### src/rtl/pipe_addsub_pkg.sv
// Shared constants and elaboration helpers for the pipelined adder/subtractor.
// Stage count and slice-width legality are computed here so every user agrees on them.
package pipe_addsub_pkg;

    localparam int DEFAULT_WIDTH   = 16;
    localparam int DEFAULT_SLICE_W = 4;

    function automatic int calc_stages(input int width, input int slice_w);
        return width / slice_w;
    endfunction

    // Width must split into a whole, non-zero number of slices.
    function automatic bit slices_ok(input int width, input int slice_w);
        return (slice_w > 0) && (width >= slice_w) && ((width % slice_w) == 0);
    endfunction

endpackage

### src/rtl/addsub_slice.sv
// Combinational SLICE_W-bit ripple slice: sum, carry-out and carry into the slice MSB.
module addsub_slice #(
    parameter int SLICE_W = 4
) (
    input  logic [SLICE_W-1:0] a,
    input  logic [SLICE_W-1:0] b,
    input  logic               cin,
    output logic [SLICE_W-1:0] s,
    output logic               cout,
    output logic               c_msb
);

    logic [SLICE_W:0] total;

    assign total = {1'b0, a} + {1'b0, b} + {{SLICE_W{1'b0}}, cin};
    assign s     = total[SLICE_W-1:0];
    assign cout  = total[SLICE_W];
    // The carry into the MSB is recoverable from the MSB sum bit, which also works for 1-bit slices.
    assign c_msb = s[SLICE_W-1] ^ a[SLICE_W-1] ^ b[SLICE_W-1];

endmodule

### src/rtl/pipe_addsub.sv
// Pipelined adder/subtractor: one SLICE_W-bit slice of the carry chain per stage,
// whole pipe advances together under a single valid/ready handshake.
module pipe_addsub
    import pipe_addsub_pkg::*;
#(
    parameter int WIDTH   = DEFAULT_WIDTH,
    parameter int SLICE_W = DEFAULT_SLICE_W
) (
    input  logic             clk,
    input  logic             rst,
    input  logic             in_valid,
    output logic             in_ready,
    input  logic [WIDTH-1:0] a,
    input  logic [WIDTH-1:0] b,
    input  logic             c_in,
    input  logic             sub,
    output logic             out_valid,
    input  logic             out_ready,
    output logic [WIDTH-1:0] sum,
    output logic             c_out,
    output logic             ovf
);

    localparam int STAGES = calc_stages(WIDTH, SLICE_W);

    if (!slices_ok(WIDTH, SLICE_W)) begin : g_bad_width
        $error("pipe_addsub: WIDTH must be a non-zero multiple of SLICE_W");
    end

    logic              adv;
    logic [STAGES-1:0] vld_r;
    logic [STAGES-1:0] cy_r;
    logic [STAGES-1:0] sb_r;
    logic              ovf_r;
    logic [WIDTH-1:0]  sum_r [STAGES];
    logic [WIDTH-1:0]  a_r   [STAGES];
    logic [WIDTH-1:0]  b_r   [STAGES];

    logic [STAGES-1:0]  st_v;
    logic [STAGES-1:0]  st_c;
    logic [STAGES-1:0]  st_sb;
    logic [STAGES-1:0]  sl_co;
    logic [STAGES-1:0]  sl_cm;
    logic [WIDTH-1:0]   st_a   [STAGES];
    logic [WIDTH-1:0]   st_b   [STAGES];
    logic [WIDTH-1:0]   st_sum [STAGES];
    logic [WIDTH-1:0]   nx_sum [STAGES];
    logic [SLICE_W-1:0] sl_s   [STAGES];

    assign adv      = !out_valid || out_ready;
    assign in_ready = adv;

    // Operands are stored pre-shifted so the next slice to consume always sits in the low bits;
    // B is stored already inverted for subtract.
    for (genvar k = 0; k < STAGES; k++) begin : g_stage
        if (k == 0) begin : g_first
            assign st_v[k]   = in_valid;
            assign st_a[k]   = a;
            assign st_b[k]   = sub ? ~b : b;
            assign st_c[k]   = c_in ^ sub;
            assign st_sb[k]  = sub;
            assign st_sum[k] = '0;
        end else begin : g_next
            assign st_v[k]   = vld_r[k-1];
            assign st_a[k]   = a_r[k-1];
            assign st_b[k]   = b_r[k-1];
            assign st_c[k]   = cy_r[k-1];
            assign st_sb[k]  = sb_r[k-1];
            assign st_sum[k] = sum_r[k-1];
        end

        addsub_slice #(.SLICE_W(SLICE_W)) u_slice (
            .a     (st_a[k][SLICE_W-1:0]),
            .b     (st_b[k][SLICE_W-1:0]),
            .cin   (st_c[k]),
            .s     (sl_s[k]),
            .cout  (sl_co[k]),
            .c_msb (sl_cm[k])
        );

        assign nx_sum[k] = st_sum[k] | (WIDTH'(sl_s[k]) << (k * SLICE_W));
    end

    always_ff @(posedge clk) begin
        if (rst) begin
            vld_r <= '0;
            cy_r  <= '0;
            sb_r  <= '0;
            ovf_r <= 1'b0;
            for (int k = 0; k < STAGES; k++) begin
                sum_r[k] <= '0;
                a_r[k]   <= '0;
                b_r[k]   <= '0;
            end
        end else if (adv) begin
            vld_r <= st_v;
            cy_r  <= sl_co;
            sb_r  <= st_sb;
            ovf_r <= sl_cm[STAGES-1] ^ sl_co[STAGES-1];
            for (int k = 0; k < STAGES; k++) begin
                sum_r[k] <= nx_sum[k];
                a_r[k]   <= st_a[k] >> SLICE_W;
                b_r[k]   <= st_b[k] >> SLICE_W;
            end
        end
    end

    assign out_valid = vld_r[STAGES-1];
    assign sum       = sum_r[STAGES-1];
    assign c_out     = cy_r[STAGES-1] ^ sb_r[STAGES-1];
    assign ovf       = ovf_r;

    // Leftover operand bits of the last stage and the inner slices' MSB carries have no consumer.
    logic unused_bits;
    assign unused_bits = ^{a_r[STAGES-1], b_r[STAGES-1], sl_cm};

endmodule
### config.mk
export PLATFORM = asap7
export DESIGN_NAME = pipe_addsub
export DESIGN_NICKNAME = d
export VERILOG_FILES = /design/src/rtl/pipe_addsub_pkg.sv /design/src/rtl/addsub_slice.sv /design/src/rtl/pipe_addsub.sv
export SDC_FILE = /design/constraint.sdc
export NUM_CORES = 1
export LEC_CHECK = 0
export BUFFER_PORTS_ARGS = -buffer_cell BUFx3_ASAP7_75t_R
export CORE_MARGIN = 1
export CORE_UTILIZATION = 40
export CORNER = BC
export CTS_CLUSTER_SIZE = 30
export DETAILED_ROUTE_END_ITERATION = 8
export GPL_TIMING_DRIVEN = 0
export PLACE_DENSITY = 0.6
export SLEW_MARGIN = 40
export SYNTH_ARGS = -nofsm -noshare
export SYNTH_HDL_FRONTEND = slang
export SYNTH_HIERARCHICAL = 1
export SYNTH_MINIMUM_KEEP_SIZE = 0
export SYNTH_SLANG_ARGS = --single-unit
### constraint.sdc
# times in ps, capacitances in fF
create_clock -name clk -period 730 [get_ports clk]
set_clock_uncertainty 5 [all_clocks]
set_input_delay 109.5 -clock clk [delete_from_list [all_inputs] [get_ports clk]]
set_output_delay 109.5 -clock clk [all_outputs]
set_load 0.5 [all_outputs]
### asap7_excerpts/config.mk
# Some lines of asap7/config.mk
# A value set with ?= is a default, which the design's own settings replace.
export DONT_USE_CELLS          = *x1p*_ASAP7* *xp*_ASAP7*
export DONT_USE_CELLS          += SDF* ICG*
export PLACE_DENSITY ?= 0.60
export MIN_ROUTING_LAYER       ?= M2
export MIN_CLK_ROUTING_LAYER   ?= M4
export MAX_ROUTING_LAYER       ?= M7
### asap7_excerpts/tech.lef
# Some lines of asap7/lef/asap7_tech_1x_201209.lef
LAYER M1
  TYPE ROUTING ;
  DIRECTION VERTICAL ;
  PITCH 0.036 ;
  WIDTH 0.018 ;
END M1
LAYER M2
  TYPE ROUTING ;
  DIRECTION HORIZONTAL ;
  WIDTH 0.018 ;
  PITCH 0.045 0.036 ;
END M2
LAYER M3
  TYPE ROUTING ;
  DIRECTION VERTICAL ;
  PITCH 0.036 ;
  WIDTH 0.018 ;
END M3
LAYER M4
  TYPE ROUTING ;
  DIRECTION HORIZONTAL ;
  PITCH 0.048 ;
  WIDTH 0.024 ;
END M4
LAYER M5
  TYPE ROUTING ;
  DIRECTION VERTICAL ;
  PITCH 0.048 ;
  WIDTH 0.024 ;
END M5
LAYER M6
  TYPE ROUTING ;
  DIRECTION HORIZONTAL ;
  PITCH 0.064 ;
  WIDTH 0.032 ;
END M6
LAYER M7
  TYPE ROUTING ;
  DIRECTION VERTICAL ;
  PITCH 0.064 ;
  WIDTH 0.032 ;
  TYPE ROUTING ;
  DIRECTION VERTICAL ;
END M7
# Some lines of asap7/lef/asap7sc7p5t_28_R_1x_220121a.lef
SITE asap7sc7p5t
  CLASS CORE ;
  SIZE 0.054 BY 0.270 ;
END asap7sc7p5t
### asap7_excerpts/setRC.tcl
# Some lines of asap7/setRC.tcl
# kohm/um and fF/um, for estimates until the routed wires are extracted.
set_layer_rc -layer M2 -resistance 4.62311E-02 -capacitance 1.84542E-01
set_layer_rc -layer M3 -resistance 3.63251E-02 -capacitance 1.53955E-01
set_layer_rc -layer M4 -resistance 2.03083E-02 -capacitance 1.89434E-01
set_layer_rc -layer M5 -resistance 1.93005E-02 -capacitance 1.71593E-01
set_layer_rc -layer M6 -resistance 1.18619E-02 -capacitance 1.76146E-01
set_layer_rc -layer M7 -resistance 1.25311E-02 -capacitance 1.47030E-01
set_wire_rc -signal -resistance 3.23151E-02 -capacitance 1.73323E-01
set_wire_rc -clock -resistance 5.13971E-02 -capacitance 1.44549E-01
### asap7_excerpts/cells.lib
/* Excerpt of the cell library that the flow read, with its values unchanged. It holds, for a
   selection of cell families, the type with the most instances after synthesis of the first run.
   Some cells of the worst setup path after synthesis of the first run are included. Delay tables
   are given for some arcs of that path. All files have the units and conditions of the first. Other
   cells, attributes and tables are omitted. */
/* asap7/lib/NLDM/asap7sc7p5t_INVBUF_RVT_FF_nldm_220122.lib.gz */
library (asap7sc7p5t_INVBUF_RVT_FF_nldm_211120) {
  delay_model : table_lookup;
  capacitive_load_unit (1,ff);
  leakage_power_unit : "1pW";
  time_unit : "1ps";
  voltage_unit : "1V";
  nom_temperature : 0;
  nom_voltage : 0.77;
  operating_conditions (PVT_0P77V_0C) {
    process : 1;
    temperature : 0;
    voltage : 0.77;
  }
  lu_table_template (delay_template_7x7_x1) {
    variable_1 : input_net_transition;
    variable_2 : total_output_net_capacitance;
  }
  cell (BUFx3_ASAP7_75t_R) {
    area : 0.08748;
    pin (Y) {
      direction : output;
      function : "A";
      timing () {
        related_pin : "A";
        timing_sense : positive_unate;
        timing_type : combinational;
        cell_rise (delay_template_7x7_x1) {
          index_1 ("5, 10, 20, 40, 80, 160, 320");
          index_2 ("1.44, 2.88, 5.76, 11.52, 23.04, 46.08, 92.16");
          values ( \
            "11.5991, 13.2707, 16.1685, 21.4832, 31.7658, 52.1587, 92.8633", \
            "13.1278, 14.7776, 17.6644, 22.9715, 33.2555, 53.6453, 94.3518", \
            "15.8255, 17.495, 20.3944, 25.6585, 35.9459, 56.3511, 97.0527", \
            "19.397, 21.1285, 24.0605, 29.4169, 39.6587, 60.0748, 100.767", \
            "24.01, 25.8579, 28.8689, 34.2457, 44.549, 64.9698, 105.804", \
            "29.7434, 31.8028, 35.0564, 40.4207, 50.6544, 71.1613, 111.883", \
            "36.184, 38.5544, 42.1955, 48.0169, 58.3653, 78.6883, 119.356" \
          );
        }
      }
    }
    pin (A) {
      direction : input;
      capacitance : 0.693513;
    }
  }
  cell (INVx1_ASAP7_75t_R) {
    area : 0.04374;
    leakage_power () {
      value : 32.6162;
    }
    pin (Y) {
      direction : output;
      function : "!A";
    }
    pin (A) {
      direction : input;
      capacitance : 0.683716;
    }
  }
}
/* asap7/lib/NLDM/asap7sc7p5t_OA_RVT_FF_nldm_211120.lib.gz */
library (asap7sc7p5t_OA_RVT_FF_nldm_211120) {
  cell (OA211x2_ASAP7_75t_R) {
    area : 0.11664;
    leakage_power () {
      value : 109.87;
    }
    pin (Y) {
      direction : output;
      function : "(A1 * B * C) + (A2 * B * C)";
    }
    pin (A1) {
      direction : input;
      capacitance : 0.541166;
    }
    pin (A2) {
      direction : input;
      capacitance : 0.570419;
    }
    pin (B) {
      direction : input;
      capacitance : 0.437017;
    }
    pin (C) {
      direction : input;
      capacitance : 0.447261;
    }
  }
}
/* asap7/lib/NLDM/asap7sc7p5t_SIMPLE_RVT_FF_nldm_211120.lib.gz */
library (asap7sc7p5t_SIMPLE_RVT_FF_nldm_250407) {
  lu_table_template (delay_template_7x7) {
    variable_1 : input_net_transition;
    variable_2 : total_output_net_capacitance;
  }
  cell (OR2x2_ASAP7_75t_R) {
    area : 0.08748;
    pin (Y) {
      direction : output;
      function : "(A) + (B)";
      timing () {
        related_pin : "A";
        timing_sense : positive_unate;
        timing_type : combinational;
        cell_fall (delay_template_7x7) {
          index_1 ("5, 10, 20, 40, 80, 160, 320");
          index_2 ("1.44, 2.88, 5.76, 11.52, 23.04, 46.08, 92.16");
          values ( \
            "16.6202, 19.0773, 23.1727, 30.3887, 44.0183, 70.8838, 124.417", \
            "17.8061, 20.2612, 24.362, 31.584, 45.2245, 72.0898, 125.627", \
            "20.041, 22.4971, 26.5933, 33.8285, 47.4623, 74.31, 127.844", \
            "23.4809, 26.0188, 30.2268, 37.5396, 51.2088, 78.0433, 131.603", \
            "28.4383, 31.1127, 35.4661, 42.9243, 56.6673, 83.543, 137.121", \
            "35.5634, 38.444, 43.0284, 50.6756, 64.5327, 91.4871, 145.055", \
            "45.8059, 49.0244, 54.0396, 62.037, 76.1454, 103.123, 156.634" \
          );
        }
      }
    }
    pin (A) {
      direction : input;
      capacitance : 0.574119;
    }
    pin (B) {
      direction : input;
      capacitance : 0.572042;
    }
  }
}
/* asap7/lib/NLDM/asap7sc7p5t_SEQ_RVT_FF_nldm_220123.lib */
library (asap7sc7p5t_SEQ_RVT_FF_nldm_220123) {
  cell (DFFHQNx1_ASAP7_75t_R) {
    area : 0.2916;
    leakage_power () {
      value : 150.698;
    }
    pin (QN) {
      direction : output;
      function : "IQN";
    }
    pin (CLK) {
      direction : input;
      capacitance : 0.52201;
    }
    pin (D) {
      direction : input;
      capacitance : 0.62135;
    }
    ff (IQN,IQNN) {
      clocked_on : "CLK";
      next_state : "!D";
    }
  }
}
The excerpt's cells in the synthesized netlist of the first run
- instances and area (cell ; number ; area of all instances (um^2)):
    DFFHQNx1 ; 101 ; 29.452
    OA211x2 ; 90 ; 10.498
    INVx1 ; 81 ; 3.543
    OR2x2 ; 24 ; 2.100
    BUFx3 ; 9 ; 0.787
    types not in the excerpt (18) ; 210 ; 23.824
    total ; 515 ; 70.203

Worst setup path after synthesis of the first run, arc by arc
OpenSTA, ideal clock, no wires.
- path kind: in2reg
- arrival at the input port: 109.5 ps
- arc by arc (cell ; arc ; edge in and out ; input slew (ps) ; fanout ; output load (fF) ; arc delay (ps) ; output arrival (ps)):
    BUFx3 ; A to Y ; rise to rise ; 0.0 ; 9 ; 8.31 ; 17.0 ; 126.5
    BUFx3 ; A to Y ; rise to rise ; 19.6 ; 10 ; 9.82 ; 24.0 ; 150.5
    XOR2x2 ; A to Y ; rise to fall ; 22.8 ; 1 ; 2.24 ; 25.6 ; 176.2
    FAx1 ; B to CON ; fall to rise ; 10.7 ; 2 ; 1.30 ; 19.7 ; 195.8
    INVx1 ; A to Y ; rise to fall ; 30.7 ; 2 ; 2.26 ; 14.5 ; 210.4
    FAx1 ; CI to CON ; fall to rise ; 18.0 ; 2 ; 1.77 ; 23.0 ; 233.4
    INVx1 ; A to Y ; rise to fall ; 36.6 ; 1 ; 1.08 ; 10.8 ; 244.1
    MAJx2 ; C to Y ; fall to fall ; 13.4 ; 1 ; 1.08 ; 21.0 ; 265.1
    MAJx2 ; C to Y ; fall to fall ; 7.9 ; 1 ; 0.57 ; 18.7 ; 283.9
    OR2x2 ; A to Y ; fall to fall ; 6.6 ; 1 ; 0.43 ; 15.3 ; 299.1
    OA211x2 ; B to Y ; fall to fall ; 5.5 ; 1 ; 0.62 ; 24.1 ; 323.2
- data arrival time: 323.2 ps
- required time: 714.9 ps
- slack: 391.7 ps

==> results.yml, run 1 <==
synthesis:
  synth.cell_area_um2: 69.90
  syn_inst: 512
  syn_nets: 558
  yosysWarnings: 36
  avgSynthCellArea_um2: 0.1365
floorplan:
  rows: 48
  die_area_um2: 231.6
  ios: 58
  core_um2: 170.8
  die_x_um: 15.22
  die-height_um: 15.22
  start_util: 0.4093
clocking:
  cts_max_level: 3
  clockBufferDepth: 2
  cts_resized: 0
  path_clk_slew_ps: 21
  postCtsHoldBufs: 0
  cts_tree: "built"
  cts_setup_buffers: 0
  clkLatencyLatePin_ps: 51
  cts.sinks: 101
  cts_buffers: 9
  cts_root_buf: "BUFx4"
route:
  drt_iter0_markers: 100
  wl_per_cell_um: 1.811
  wl_um: 1228
  drc: 0
  first_pass_iters: 3
  vias_per_cell: 6.304
  postRouteAntennaNets: 0
  vias: 4274
sta:
  finalMaxSlewViolations: 0
  clock.fmax_ghz: 3.156
  tns_ps: 0
  tightest_slew_ps: 46.41
  whs_ps: 34.42
  rsz0062_at_grt: "false"
  final-setup-viol-count: 0
  hold_viol_final: 0
  period_needed_ps: 316.9
  fin_crit_sh: 0.4341
  worst_slack_ps: 413.1
  maxSlewHeadroom: 0.8550
setup_path:
  worst-setup-path-type: "input pin to output pin"
  crit_path_max_fanout: 10
  worstSetupEndpointType: "output pin"
  crit_arrival_ps: 202
  cp-start-kind: "input pin"
  worstPathRequired_ps: 616
placed_design:
  hpwl_um: 947.6
  dpl_worst_slack_ps: 378.6
  gp_congestion: 0.5380
  post-place-cells: 663
  portBuffers: 55
cells_and_area:
  drive_above_1_share: 0.5034
  fillers: 864
  diodes: 0
  area_delta_synth_final_pct: 13.45
  layout.cells.non_filler: 678
  nets: 624
  multi_input_area_um2: 32.53
  regArea_um2: 29.45
global_routing:
  overflow: 0
  grt_max_degree: 17
  grt_usage: 0.06819
  grt_pass1_vias: 4064
  grt_pass1_wl_um: 1965
status:
  status: "completed"
pwr:
  ir_drop_mv: 1.329
  fin_total_pwr_mw: 0.4585
  p_per_area_mw_per_mm2: 5782
  total_leakage_power_nw: 55.31
job:
  maxCapViolations: 0
hold_path:
  min_path_type: "register to register"
flip-flops by register name, summed over array words and instances, names as in the netlist:
register,flops
sum_r,40
ovf,1
a_r,24
sb_r,4
vld_r,4
b_r,24
cy_r,4
stage by stage:
step	cell area, µm²	utilization
after floorplan	69.90	-
after global routing	79.30	0.4644
after CTS	79.30	0.4644
after detailed placement	77.51	0.4539
after global placement	77.51	0.4539
final	79.30	0.4644
final cells by class:
type                       instances  area share
tap                               96     0.03530
buffer                            41     0.05350
inverter                          83     0.04633
clock buffer                      12     0.01839
sequential                       101      0.3714
multi-input combinational        287      0.4102
clock inverter                     3    0.004229
timing repair buffer              55     0.06067
layout by cell type (no fill, tap or decap), types with 12 or more instances in the layout:
cell type  instances
OR2x2             24
XOR2x2            15
OA21x2            16
BUFx3             64
XNOR2x2           16
DFFHQNx1         101
INVx1             81
BUFx2             18
OA211x2           90
AO21x1            12
NAND2x1           74
path summary, 6_finish.rpt:
| kind | cells after the start | slack, ps | from | endpoint |
|---|---|---|---|---|
| worst min register to register | 1 | 34 | vld_r[2] | vld_r[3] |
| worst max-delay path | 6 | 413 | out_ready | in_ready |
| worst max register to register | 9 | 510 | b_r[0][20] | ovf |
| worst min-delay path | 1 | 34 | vld_r[2] | vld_r[3] |
power breakdown:
part / internal [mW] / total, mW / switching (mW) / leakage (nW)
Clock: 0.0536 / 0.126 / 0.0729 / 1.46
Sequential: 0.229 / 0.238 / 0.00822 / 16.4
Combinational: 0.0564 / 0.0945 / 0.0381 / 37.5
metal layers:
| metal | part of all wire | global-route usage | wire, µm |
|---|---|---|---|
| M5 | 0.044 | 0.02574 | 54 |
| M4 | 0.059 | 0.02027 | 73 |
| M3 | 0.45 | 0.1280 | 556 |
| M6 | 0 | 0 | 0 |
| M2 | 0.44 | 0.1603 | 544 |
| M7 | 0 | 0 | 0 |
critical path, stage by stage:
cell,delay (ps)
BUFx3,12
NOR2x2,12
INVx3,14
BUFx6f,21
BUFx12f,17
BUFx3,13
(Power assumes the default switching activity.)
==> run 2: changes to the inputs <==
==> constraint.sdc (replaced) <==
# times in ps, capacitances in fF
create_clock -name clk -period 293 [get_ports clk]
set_clock_uncertainty 5 [all_clocks]
set_input_delay 43.95 -clock clk [delete_from_list [all_inputs] [get_ports clk]]
set_output_delay 43.95 -clock clk [all_outputs]
set_load 0.5 [all_outputs]
==> run 2 against run 1 <==
Net effect:
- final cell count increased by 0.15%
- wire length about the same
- register-to-register slack got worse by 440 ps
- non-clock buffer count increased by 1
- clock-buffer cell count unchanged
- worst hold slack got worse by 28 ps
- clock power increased to 2.5 times the previous value
- critical endpoint unchanged
- largest cell class unchanged
- highest routed layer unchanged
==> results.yml, run 2 (synthesis gave the netlist of run 1 again) <==
status:
  status: "completed"
setup_path:
  crit_path_max_fanout: 10
  worstSetupEndpointType: "output pin"
  worstPathRequired_ps: 244
  cp-start-kind: "register"
  worst-setup-path-type: "register to output pin"
  crit_arrival_ps: 184
clocking:
  cts_tree: "built"
  cts_root_buf: "BUFx4"
  clockBufferDepth: 2
  cts_max_level: 3
  cts.sinks: 101
  postCtsHoldBufs: 1
  cts_buffers: 9
  cts_setup_buffers: 0
  path_clk_slew_ps: 21
  cts_resized: 0
  clkLatencyLatePin_ps: 51
floorplan:
  die_x_um: 15.22
  core_um2: 170.8
  ios: 58
  rows: 48
  die-height_um: 15.22
  die_area_um2: 231.6
  start_util: 0.4093
sta:
  tns_ps: 0
  hold_viol_final: 0
  tightest_slew_ps: 46.51
  clock.fmax_ghz: 4.289
  period_needed_ps: 233.2
  worst_slack_ps: 59.84
  final-setup-viol-count: 0
  finalMaxSlewViolations: 0
  maxSlewHeadroom: 0.8546
  rsz0062_at_grt: "false"
  fin_crit_sh: 0.7958
pwr:
  total_leakage_power_nw: 55.36
  ir_drop_mv: 3.306
  p_per_area_mw_per_mm2: 14400
route:
  postRouteAntennaNets: 0
  wl_per_cell_um: 1.810
  drt_iter0_markers: 100
  vias: 4280
  vias_per_cell: 6.303
  wl_um: 1229
  drc: 0
  first_pass_iters: 3
cells_and_area:
  largest_registers: "sum_r (40), a_r (24), b_r (24)"
  diodes: 0
  fin_area_um2: 79.37
  utilization: 0.4648
  area_delta_synth_final_pct: 13.56
  mostFrequentLayoutCell: "DFFHQNx1"
  largest_register_ff_count: 40
  nets: 625
  final_cell_mix: "DFFHQNx1 (101), OA211x2 (90), INVx1 (81), NAND2x1 (74), BUFx3 (64)"
  drive_above_1_share: 0.5043
  largest_register: "sum_r"
placed_design:
  hpwl_um: 947.6
  dpl_worst_slack_ps: 7.154
  portBuffers: 55
  placed_area_um2: 77.51
  gp_congestion: 0.5380
global_routing:
  grt_usage: 0.06819
  grt_max_degree: 17
  grt_pass1_vias: 4072
  grt_pass1_wl_um: 1965
  overflow: 0
hold_path:
  min_path_type: "input pin to register"
job:
  maxCapViolations: 0
-- run 2: changes by cell type in the layout (fill, tap and decap cells not counted) --
cell / before / now
BUFx2: 18 / 19
-- run 2: worst paths after layout --
kind,cells after the start,end,slack (ps),from
setup / recovery,5,in_ready,60,vld_r[3]
hold / removal,2,a_r[0][7],6,a[11]
setup reg to reg,9,ovf,73,b_r[0][20]
hold reg to reg,1,vld_r[3],34,vld_r[2]
-- run 2: stage by stage --
step | hold slack (ps) | std cells | power, mW
6_report | 6.317 | 679 | 1.143
5_1_grt | 3.089 | 679 | 1.176
4_1_cts | 5.365 | 679 | 1.149
3_5_place_dp | 33.18 | 663 | 0.8495
3_3_place_gp | 33.34 | 663 | 0.8476
2_1_floorplan | 31.38 | 512 | 0.8057
-- run 2: report_power, final --
group | internal, mW | total, mW | switching (mW)
Combinational | 0.141 | 0.236 | 0.0951
Sequential | 0.571 | 0.592 | 0.0205
Clock | 0.133 | 0.315 | 0.181
Total | 0.846 | 1.14 | 0.297
-- run 2: worst max-delay path: stages, from the launching register on --
cell and delay [ps]:
DFFHQNx1 47, NOR2x2 18, INVx3 16, BUFx6f 20, BUFx12f 16, BUFx3 13
-- run 2: final cells by class --
type | instances | area [µm²]
fill | 864 | 91.39
multi-input combinational | 287 | 32.53
sequential | 101 | 29.45
timing repair buffer | 56 | 4.884
buffer | 41 | 4.243
inverter | 83 | 3.674
tap | 96 | 2.799
clock buffer | 12 | 1.458
clock inverter | 3 | 0.3353
-- run 2: layer usage --
layer | routed length (µm) | up-vias | share of wire | global-route usage
M7 | 0 | - | 0 | 0
M6 | 0 | 0 | 0 | 0
M5 | 53 | 0 | 0.043 | 0.02538
M4 | 69 | 44 | 0.056 | 0.02027
M3 | 557 | 159 | 0.45 | 0.1283
M2 | 548 | 2296 | 0.45 | 0.1603
M1 | - | 1781 | - | -
==> run 3: changes to the inputs <==
--- a/config.mk
+++ b/config.mk
@@ -5,6 +5,7 @@
 export SDC_FILE = /design/constraint.sdc
 export NUM_CORES = 1
 export LEC_CHECK = 0
+export ABC_AREA = 1
 export BUFFER_PORTS_ARGS = -buffer_cell BUFx3_ASAP7_75t_R
 export CORE_MARGIN = 1
 export CORE_UTILIZATION = 40
@@ -12,7 +13,7 @@
 export CTS_CLUSTER_SIZE = 30
 export DETAILED_ROUTE_END_ITERATION = 8
 export GPL_TIMING_DRIVEN = 0
-export PLACE_DENSITY = 0.6
+export PLACE_DENSITY = 0.59
 export SLEW_MARGIN = 40
 export SYNTH_ARGS = -nofsm -noshare
 export SYNTH_HDL_FRONTEND = slang
==> constraint.sdc (replaced) <==
# times in ps, capacitances in fF
create_clock -name clk -period 228 [get_ports clk]
set_clock_uncertainty 5 [all_clocks]
set_input_delay 34.2 -clock clk [delete_from_list [all_inputs] [get_ports clk]]
set_output_delay 34.2 -clock clk [all_outputs]
set_load 0.5 [all_outputs]
==> run 3 against run 2 <==
Net effect:
- via count is 11% higher
- clock power is 14% higher
- first-iteration DRC count is 11% higher
- synthesized cell count is 28% higher
- critical path type is now register to register
- critical endpoint is now ovf
==> results.yml, run 3 <==
status:
  status: "completed"
global_routing:
  overflow: 0
  m2_usage: 0.1321
  use_m4: 0.02141
  grt_pass1_vias: 4842
  top_usage_layer: "M3"
  grt_usage: 0.06302
  grt_pass1_wl_um: 2148
  grt_max_degree: 20
  grt_use_m3: 0.1338
clocking:
  clockBufferDepth: 2
  clkLatencyLatePin_ps: 49
  cts.sinks: 101
  cts_root_buf: "BUFx4"
  path_clk_slew_ps: 21
  cts_tree: "built"
  cts_buffers: 9
  cts_max_level: 3
synthesis:
  yosysWarnings: 36
  avgSynthCellArea_um2: 0.1270
  syn_nets: 702
  synth.cell_area_um2: 83.28
  syn_inst: 656
cells_and_area:
  mostFrequentLayoutCell: "NAND2x1"
  drive_above_1_share: 0.2377
  nets: 792
  largest_register_ff_count: 40
  largest_registers: "sum_r (40), a_r (24), b_r (24)"
  diodes: 0
  final_cell_mix: "NAND2x1 (201), INVx1 (132), DFFHQNx1 (101), NAND3x1 (89)"
  utilization: 0.4601
  area_delta_synth_final_pct: 13.57
  fin_area_um2: 94.58
  fillers: 1089
  largest_register: "sum_r"
placed_design:
  gp_congestion: 0.5229
  hpwl_um: 988.3
  portBuffers: 55
  placed_area_um2: 91.30
  dpl_worst_slack_ps: -9.329
floorplan:
  die-height_um: 16.43
  core_um2: 205.5
  rows: 53
  die_area_um2: 269.9
  die_x_um: 16.43
  start_util: 0.4052
  ios: 58
pwr:
  fin_total_pwr_mw: 1.390
  p_int_mw: 0.9879
  total_leakage_power_nw: 59.93
  clkPwrFrac: 0.259
  p_sw_frac: 0.2891
  p_switching_mw: 0.4018
  seq_power_share: 0.525
  ir_drop_mv: 4.453
  p_per_area_mw_per_mm2: 14690
  p_comb_frac: 0.216
route:
  postRouteAntennaNets: 0
  vias_per_cell: 5.574
  vias: 4766
  wl_per_cell_um: 1.518
  first_pass_iters: 8
  wl_um: 1298
  drc: 0
  drt_iter0_markers: 111
setup_path:
  cp.buffers_inverters: 4
  cp_cell_sequence: "INVx1 -> FAx1 -> BUFx3 -> INVx4 -> FAx1 -> INVx1 -> NAND2x1 -> AOI22x1 -> XOR2x2 -> NAND2x1 -> NAND2x1"
  cp-start-kind: "register"
  cp_slowest_cell: "DFFHQNx1"
  worst-setup-path-type: "register to register"
  crit_path_max_fanout: 2
  worst_path_largest_cell_delay_ps: 38
  worstPathRequired_ps: 263
  worstSetupEndpointType: "register"
  crit_arrival_ps: 254
  crit_path_frequent_cell: "NAND2x1"
  path_delay_family: "buffers and inverters"
sta:
  hold_viol_final: 0
  worst_slack_ps: 8.720
  clock.fmax_ghz: 4.560
  fin_crit_sh: 0.9618
  finalMaxSlewViolations: 0
  maxSlewHeadroom: 0.8016
  final-setup-viol-count: 0
  rsz0062_at_grt: "false"
  tightest_slew_ps: 63.48
  period_needed_ps: 219.3
job:
  maxCapViolations: 0
hold_path:
  min_path_type: "input pin to register"
==> run 3: repair_timing <==
action	CTS	global route
hold buffers	21	3
gates resized for setup	0	1
pin swaps	0	1
setup endpoints to repair	1	2
setup buffers	0	1
endpoints found under the hold margin	14	3
==> run 3: worst register-to-register path: cells and delay by family, from the launching register on <==
family                   cells  stage delay (ps)
buffers and inverters        4               57
flip-flops                   1               38
adder cells (fa/ha/maj)      2               36
AND/OR/NAND/NOR              3               31
XOR/XNOR                     1               28
AO/OA/AOI/OAI                1               16
==> run 3: stage by stage <==
step | hold slack, ps | setup TNS [ps] | cells
final | 2.262 | 0 | 855
after floorplan | 29.56 | 0 | 656
after global placement | 39.76 | -16.01 | 817
after global routing | 0.1168 | 0 | 855
after detailed placement | 39.65 | -17.75 | 817
after CTS | 0.05116 | 0 | 851
==> run 3: worst paths after layout <==
kind,startpoint,to,slack [ps],depth (start not counted)
worst max-delay path,a_r[0][20],ovf,9,11
worst min-delay path,a[5],a_r[0][1],2,4
worst max register to register,a_r[0][20],ovf,9,11
worst min register to register,vld_r[1],vld_r[2],38,3
==> run 3: final cells by class <==
type                            count  area, µm²  area share
Multi-Input combinational cell    382      44.89      0.4746
Sequential cell                   101      29.45      0.3114
Timing Repair Buffer               80      6.648     0.07029
Inverter                          137      6.182     0.06536
Tap cell                          106      3.091     0.03268
Buffer                             35      2.829     0.02991
Clock buffer                       13      1.414     0.01495
Clock inverter                      1    0.07290   0.0007708
==> run 3: power groups by stage <==
stage,Clock (mW),Sequential [mW],Combinational (mW)
floorplan,0,0.755,0.243
global placement,0,0.755,0.290
detailed placement,0,0.756,0.293
CTS,0.368,0.730,0.302
global route,0.384,0.731,0.316
finish,0.360,0.730,0.300
==> run 3: layer usage <==
metal / vias to the layer above / routed length, µm
M7: - / 0
M6: 0 / 0
M5: 0 / 44
M4: 42 / 71
M3: 128 / 661
M2: 2509 / 521
M1: 2087 / -
